### src/rtl/mem_stage.sv
// mem_stage: registers the ALU result and flags, performs at most one
// data-memory access per load/store over a req/gnt/rvalid interface, and
// hands the writeback payload on through a valid/ready handshake.
module mem_stage #(
  parameter int DATA_W = 64,
  parameter int REG_W  = 5
) (
  input  logic              clk,
  input  logic              rst,
  input  logic              flush,
  input  logic              in_valid,
  output logic              in_ready,
  input  logic [DATA_W-1:0] alu_result,
  input  logic [DATA_W-1:0] store_data,
  input  logic [3:0]        flags_in,
  input  logic              set_flags,
  input  logic [1:0]        mem_op,
  input  logic [REG_W-1:0]  dest_in,
  input  logic              wb_en_in,
  output logic              out_valid,
  input  logic              out_ready,
  output logic [DATA_W-1:0] wb_data,
  output logic [REG_W-1:0]  wb_dest,
  output logic              wb_en,
  output logic [3:0]        flags_out,
  output logic              dmem_req,
  output logic              dmem_we,
  output logic [DATA_W-1:0] dmem_addr,
  output logic [DATA_W-1:0] dmem_wdata,
  input  logic              dmem_gnt,
  input  logic              dmem_rvalid,
  input  logic [DATA_W-1:0] dmem_rdata
);

  typedef enum logic [1:0] {
    IDLE  = 2'd0,
    REQ   = 2'd1,
    WAIT  = 2'd2,
    DRAIN = 2'd3
  } state_t;

  state_t              state_q, state_d;
  logic                out_valid_q, out_valid_d;
  logic [DATA_W-1:0]   wb_data_q, wb_data_d;
  logic [REG_W-1:0]    wb_dest_q, wb_dest_d;
  logic                wb_en_q, wb_en_d;
  logic [3:0]          flags_q, flags_d;
  logic [DATA_W-1:0]   addr_q, addr_d;
  logic [DATA_W-1:0]   wdata_q, wdata_d;
  logic                is_store_q, is_store_d;
  logic [REG_W-1:0]    pend_dest_q, pend_dest_d;
  logic                pend_wb_en_q, pend_wb_en_d;
  logic                accept;
  logic                is_mem_op;

  // New work is taken only when idle and the output slot is free or draining.
  assign in_ready  = !rst && !flush && (state_q == IDLE) && (!out_valid_q || out_ready);
  assign accept    = in_valid && in_ready;
  assign is_mem_op = (mem_op == 2'b01) || (mem_op == 2'b10);

  assign out_valid  = out_valid_q;
  assign wb_data    = wb_data_q;
  assign wb_dest    = wb_dest_q;
  assign wb_en      = wb_en_q;
  assign flags_out  = flags_q;
  assign dmem_req   = (state_q == REQ);
  assign dmem_we    = (state_q == REQ) && is_store_q;
  assign dmem_addr  = addr_q;
  assign dmem_wdata = wdata_q;

  // Next-state, capture and writeback payload selection.
  always_comb begin
    state_d      = state_q;
    out_valid_d  = out_valid_q;
    wb_data_d    = wb_data_q;
    wb_dest_d    = wb_dest_q;
    wb_en_d      = wb_en_q;
    flags_d      = flags_q;
    addr_d       = addr_q;
    wdata_d      = wdata_q;
    is_store_d   = is_store_q;
    pend_dest_d  = pend_dest_q;
    pend_wb_en_d = pend_wb_en_q;

    if (out_valid_q && out_ready) begin
      out_valid_d = 1'b0;
      wb_data_d   = '0;
      wb_dest_d   = '0;
      wb_en_d     = 1'b0;
    end

    case (state_q)
      IDLE: begin
        if (accept) begin
          addr_d       = alu_result;
          wdata_d      = store_data;
          is_store_d   = (mem_op == 2'b10);
          pend_dest_d  = dest_in;
          pend_wb_en_d = wb_en_in;
          if (set_flags) begin
            flags_d = flags_in;
          end
          if (is_mem_op) begin
            state_d = REQ;
          end else begin
            out_valid_d = 1'b1;
            wb_data_d   = alu_result;
            wb_dest_d   = dest_in;
            wb_en_d     = wb_en_in;
          end
        end
      end
      REQ: begin
        if (dmem_gnt) begin
          if (is_store_q) begin
            state_d = IDLE;
            if (!flush) begin
              out_valid_d = 1'b1;
              wb_data_d   = addr_q;
              wb_dest_d   = pend_dest_q;
              wb_en_d     = 1'b0;
            end
          end else begin
            state_d = flush ? DRAIN : WAIT;
          end
        end else if (flush) begin
          state_d = IDLE;
        end
      end
      WAIT: begin
        if (dmem_rvalid) begin
          state_d = IDLE;
          if (!flush) begin
            out_valid_d = 1'b1;
            wb_data_d   = dmem_rdata;
            wb_dest_d   = pend_dest_q;
            wb_en_d     = pend_wb_en_q;
          end
        end else if (flush) begin
          state_d = DRAIN;
        end
      end
      DRAIN: begin
        if (dmem_rvalid) begin
          state_d = IDLE;
        end
      end
      default: state_d = IDLE;
    endcase

    if (flush) begin
      out_valid_d = 1'b0;
    end
  end

  // State and payload registers with synchronous reset.
  always_ff @(posedge clk) begin
    if (rst) begin
      state_q      <= IDLE;
      out_valid_q  <= 1'b0;
      wb_data_q    <= '0;
      wb_dest_q    <= '0;
      wb_en_q      <= 1'b0;
      flags_q      <= '0;
      addr_q       <= '0;
      wdata_q      <= '0;
      is_store_q   <= 1'b0;
      pend_dest_q  <= '0;
      pend_wb_en_q <= 1'b0;
    end else begin
      state_q      <= state_d;
      out_valid_q  <= out_valid_d;
      wb_data_q    <= wb_data_d;
      wb_dest_q    <= wb_dest_d;
      wb_en_q      <= wb_en_d;
      flags_q      <= flags_d;
      addr_q       <= addr_d;
      wdata_q      <= wdata_d;
      is_store_q   <= is_store_d;
      pend_dest_q  <= pend_dest_d;
      pend_wb_en_q <= pend_wb_en_d;
    end
  end

endmodule

### config.mk
export PLATFORM = ihp-sg13g2
export DESIGN_NAME = mem_stage
export DESIGN_NICKNAME = d
export VERILOG_FILES = /design/src/rtl/mem_stage.sv
export SDC_FILE = /design/constraint.sdc
export NUM_CORES = 1
export LEC_CHECK = 0
export ABC_AREA = 1
export BUFFER_PORTS_ARGS = -buffer_cell sg13g2_buf_2
export CAP_MARGIN = 20
export CORE_AREA = 22 22 249 252
export CTS_CLUSTER_DIAMETER = 40
export CTS_CLUSTER_SIZE = 5
export DETAILED_ROUTE_END_ITERATION = 10
export DIE_AREA = 0 0 271 274
export SLEW_MARGIN = 15
export SYNTH_ARGS = -nofsm -noshare
export SYNTH_HDL_FRONTEND = slang
export SYNTH_SLANG_ARGS = --single-unit
### constraint.sdc
create_clock -name clk -period 1.65 [get_ports clk]
set_input_delay 0.2475 -clock clk [delete_from_list [all_inputs] [get_ports clk]]
set_output_delay 0.2475 -clock clk [all_outputs]
set_load 0.1 [all_outputs]
# Word level (Yosys, flattened, before mapping)
# Cells that the tools add are included.
# totals
register_bits,212
output_inout_bits,206
# classes
reduce_logical,16
mux,43
n_eq_ne,10
# op_table
op,n
$mux 64,8
$pmux 64 s3,1
$mux 5,7
$mux 2,8
$mux 1,15
$pmux 5 s3,1
$pmux 2 s4,1
$eq 2x2->1 const B,3
$logic_and 1x1->1,6
$ne 2x2->1 const B,3
$pmux 1 s3,2
$reduce_and 5->1,1
$eq 2x1->1 const B,2
$logic_not 1->1,3
$ne 3x2->1 const B,1
$ne 3x3->1 const B,1
$reduce_and 3->1,1
$logic_not 2->1,1
$logic_or 1x1->1,2
$reduce_and 2->1,1
$reduce_or 2->1,1

# Depth between registers and ports, before layout
# logic_depth
depth_word,7
mapped_depth,13
ltp_nobuf,9

# Least setup slack after synthesis
# OpenSTA, ideal clock, no wires.
# synth_path
kind,register to register
startpoint,"register out_valid_q, in the netlist out_valid"
endpoint,"register wb_data_q[50], in the netlist wb_data[50]"
setup_ns,0.132
synth_period_minus_slack_ns,1.727
setup_slack_ns,-0.077
stages_incl_launch_ff,12
path_buffers,4
arrival_ns,1.594
path_cell_list,dfrbpq_1 > nand2_1 > nor2b_2 > nand3_1 > buf_4 > nand2_2 > nand2_2 > buf_4 > buf_8 > buf_16 > nand3_1 > a21oi_2
# synth_between
elab_chain_len,6
elab_cells_between_ends,14
# synth_lines
element,line_no,rtl
"start, declared",43,"logic out_valid_q, out_valid_d;"
"start signal, assigned",172,out_valid_q <= out_valid_d;
$logic_not 1->1,57,assign in_ready = !rst && !flush && (state_q == IDLE) && (!out_valid_q || out_ready);
$logic_or 1x1->1,57,
$logic_and 1x1->1,57,
net in_ready,12,"output logic in_ready,"
$logic_and 1x1->1,58,assign accept = in_valid && in_ready;
$mux 64,94,if (accept) begin
$pmux 64 s3,92,case (state_q)
"end signal, assigned",173,wb_data_q <= wb_data_d;
"end, declared",44,"logic [DATA_W-1:0] wb_data_q, wb_data_d;"
# The timed path passes the listed nets, and every way through them passes these cells.
# A chain may end at the register's enable or synchronous reset.

# Worst setup path after layout
# layout_path
startpoint,register state_q[0]
endpoint,"register wb_data_q[33], in the netlist wb_data[33]"
# layout_between
elab_chain_len,6
elab_cells_between_ends,8
# layout_lines
element,line_no,rtl
"start, declared",42,"state_t state_q, state_d;"
"start signal, assigned",171,state_q <= state_d;
$logic_not 2->1,"57, 92",
$logic_and 1x1->1 (2 in series),57,
$logic_and 1x1->1,58,
$mux 64,94,
$pmux 64 s3 *,92,
# Mark *: on every way between the ends. The rest lies on a longest branch, timed or not.

==> impl_metrics.csv <==
group,metric,value,unit
status,outcome,"finished clean",
power,p_leak,1670,nW
global_routing,antenna_found_initial,0,
setup_path,worstPathCellList,"nor2_2 > nand2_1 > nor2b_2 > nand3_1 > buf_4 > buf_2 > buf_1 > nor2b_1 > nor3_1 > a21oi_1",
setup_path,cp_num_cells,10,
layout,nNetsFinal,2156,
die,die_w,271,um
setup_path,arrival,1.64,ns
cts,cts-buffers-inserted,61,
power,p_int,0.0142,W
timing,drv_fanout,0,
layout,final_common_cell,"buf_2",
yosys,yosysWarnings,1,
layout,drive_above_1_share,28.0,%
setup_path,start_kind,"register",
placement,hpwl,46100,um
routing,drt_iter0_drc,365,
power,powerDensity,704,mW/mm^2
power,p_total,0.0194,W
routing,drt_first_pass_iters,4,
power,power_frac_seq,40.5,%
power,ir_drop,12.6,mV
yosys,synth_cell_types,23,
setup_path,crit_start,"state_q[0]",
routing,wl,55200,um
die,fp.dieH,274,um
die,ios,418,
setup_path,worst-path-buf-inv,3,
timing,fin_skew,0.00935,ns
global_routing,grt_pass1_wl,80200,um
global_routing,metal2_usage,22.6,%
setup_path,rrSetupSlack,0.20,ns
layout,area_delta_synth_final,46.4,%
cts,cts_tree,"done",
setup_path,rr_worst_depth,10,
power,clkPwrFrac,39.8,%
setup_path,worstSetupPathType,"register to register",
timing,finalSetupViolations,0,
timing,min_period,1.45,ns
timing,period_share,87.6,%
global_routing,grt_use_metal3,16.0,%
hold_path,hp-class,"input port to register",
routing,vias_per_cell,5.13,
cts,clk_latency,0.32,ns
die,start_util,36.5,%
timing,grt_setup_unrepaired,"false",
die,coreArea,0.0514,sq mm
global_routing,metal4_usage,0.0632,%
cts,cts_max_path_buffers,3,
power,p_comb_share,19.8,%
setup_path,r2r-start,"state_q[0]",
cts,cts.sinks,212,
yosys,synth_area,0.0188,sq mm
layout,diodes,0,
setup_path,slowest_stage,"dfrbpq_1",
yosys,synth-seq-cells,212,
die,row_count,60,
placement,portBuffers,417,
global_routing,top_usage_layer,"Metal2",
routing,post_drt_wl_per_cell,28.0,um
setup_path,critical_path_required,1.84,ns
flow_run,cap_violations,0,
power,power_switching_share,26.7,%
placement,gp_congestion,0.614,
setup_path,r2r-end,"wb_data[33]",
routing,ant_nets,0,
global_routing,grt_usage,9.51,%
yosys,ys_seq_area_share,55.3,%
layout,final_cell_mix,"buf_2, tiehi, dfrbpq_1",
setup_path,endpoint,"wb_data[33]",
global_routing,grt_overflow,0,
cts,cts_resized,0,
setup_path,critical_path.max_fanout,8,
timing,fmax,692,MHz
setup_path,crit_family,"simple AND/OR/NAND/NOR gates",
die,fp.dieArea,0.0743,sq mm
timing,slew-limit-headroom,86.0,%
global_routing,grt_max_degree,9,
routing,vias,10125,
setup_path,cp_slowest_stage_delay,0.20,ns
cts,htree_levels,3,
timing,tns,0,ns
timing,final-hold-violation-count,0,
global_routing,grt_pass1_vias,10668,
yosys,synthCells,1189,
power,p_sw,0.00517,W
routing,drc_errors,0,
cts,cts_root_buf,"buf_8",
timing,tightest_slew,0.352,ns
cts,cts_setup_buffers,0,
cts,ctsHoldBuffers,0,
die,num_tap_cells,0,
yosys,synth.avg_cell_area,15.8,sq um
cts,clk_pin_slew_worst_paths,0.02,ns
setup_path,cp-end-kind,"register",
timing,drv_slew,0,
==> worst min-delay path, stage by stage <==
cell and delay, ns:
buf_2 0.06, inv_1 0.04, a21oi_1 0.05
==> cell type report <==
cell class / instances / area, sq um
flip-flops and latches: 212 / 10400
clock inverters: 20 / 127
multi-input cells: 734 / 6640
clock buffers: 71 / 2890
inverters: 152 / 831
repair buffers: 571 / 5070
fillers: 2952 / 23900
tie cells: 212 / 1540
==> cells in the mapped netlist <==
| cell | count | area, sq um |
|---|---|---|
| dfrbpq_1 | 212 | 10400 |
| a21oi_1 | 195 | 1770 |
| inv_1 | 150 | 816 |
| o21ai_1 | 143 | 1300 |
| nor2b_1 | 129 | 1170 |
| nand3_1 | 77 | 699 |
| nor2_1 | 68 | 494 |
| nor3_1 | 65 | 590 |
| buf_1 | 40 | 290 |
| buf_2 | 33 | 299 |
| nand2_1 | 23 | 167 |
| a21oi_2 | 20 | 290 |
| buf_4 | 14 | 203 |
| a22oi_1 | 5 | 54.2 |
| nand2_2 | 3 | 32.7 |
| nor2_2 | 3 | 32.7 |
| buf_16 | 2 | 90.7 |
| inv_2 | 2 | 14.5 |
| a221oi_1 | 1 | 14.5 |
| buf_8 | 1 | 23.6 |
| nor2b_2 | 1 | 12.7 |
| tiehi | 1 | 7.26 |
| xnor2_1 | 1 | 14.5 |
==> sequential cells by signal, summed over array words and instances (netlist names) <==
| register | flops |
|---|---|
| dmem_addr | 64 |
| dmem_wdata | 64 |
| flags_out | 4 |
| is_store_q | 1 |
| out_valid | 1 |
| pend_dest_q | 5 |
| pend_wb_en_q | 1 |
| state_q | 2 |
| wb_data | 64 |
| wb_dest | 5 |
| wb_en | 1 |
==> worst min-delay path by stage <==
stage | start | to | cells past startpoint
finish | alu_result[54] | dmem_addr[54] | 3
floorplan | pend_dest_q[1] | pend_dest_q[1] | 2
detailed placement | dmem_wdata[58] | dmem_wdata[58] | 2
global placement | dmem_wdata[49] | dmem_wdata[49] | 2
CTS | alu_result[54] | dmem_addr[54] | 3
global route | flags_in[0] | flags_out[0] | 3
==> cells by family (layout without fill, tap and decap cells) <==
logic type                after synthesis  in the layout  synth area share [%]
DFF                                   212            212                  55.3
other                                   1            212                0.0387
AOI/OAI and AO/OA                     364            364                  18.3
xor gates and xnor gates                1              1                0.0773
and+or+nand+nor                       369            369                  17.0
buffers and inverters                 242            814                  9.26
==> power by group through the flow <==
stage / clock (W) / combinational [W] / sequential (W)
2_1_floorplan: 0 / 0.00144 / 0.00937
3_3_place_gp: 0 / 0.00380 / 0.00787
3_5_place_dp: 0 / 0.00383 / 0.00788
4_1_cts: 0.00777 / 0.00384 / 0.00783
5_1_grt: 0.00798 / 0.00409 / 0.00787
6_report: 0.00770 / 0.00383 / 0.00783
==> through the flow <==
stage / std cells / worst slack [ns] / utilization, % / cell area, sq um / hold WS (ns)
after CTS: 1972 / 0.205 / 53.5 / 27500 / 0.0898
after global placement: 1881 / 0.150 / 47.6 / 24500 / 0.274
final: 1972 / 0.204 / 53.5 / 27500 / 0.120
after global routing: 1972 / 0.0166 / 53.5 / 27500 / 0.0911
after detailed placement: 1881 / 0.0999 / 47.6 / 24500 / 0.278
after floorplan: 1400 / 0.0309 / - / 20300 / 0.266
==> routing by layer <==
metal,wire length (um),vias up
Metal5,3,-
Metal3,25600,140
Metal4,916,2
Metal1,-,5434
Metal2,28600,4549
Power figures use the tool's default switching activity.
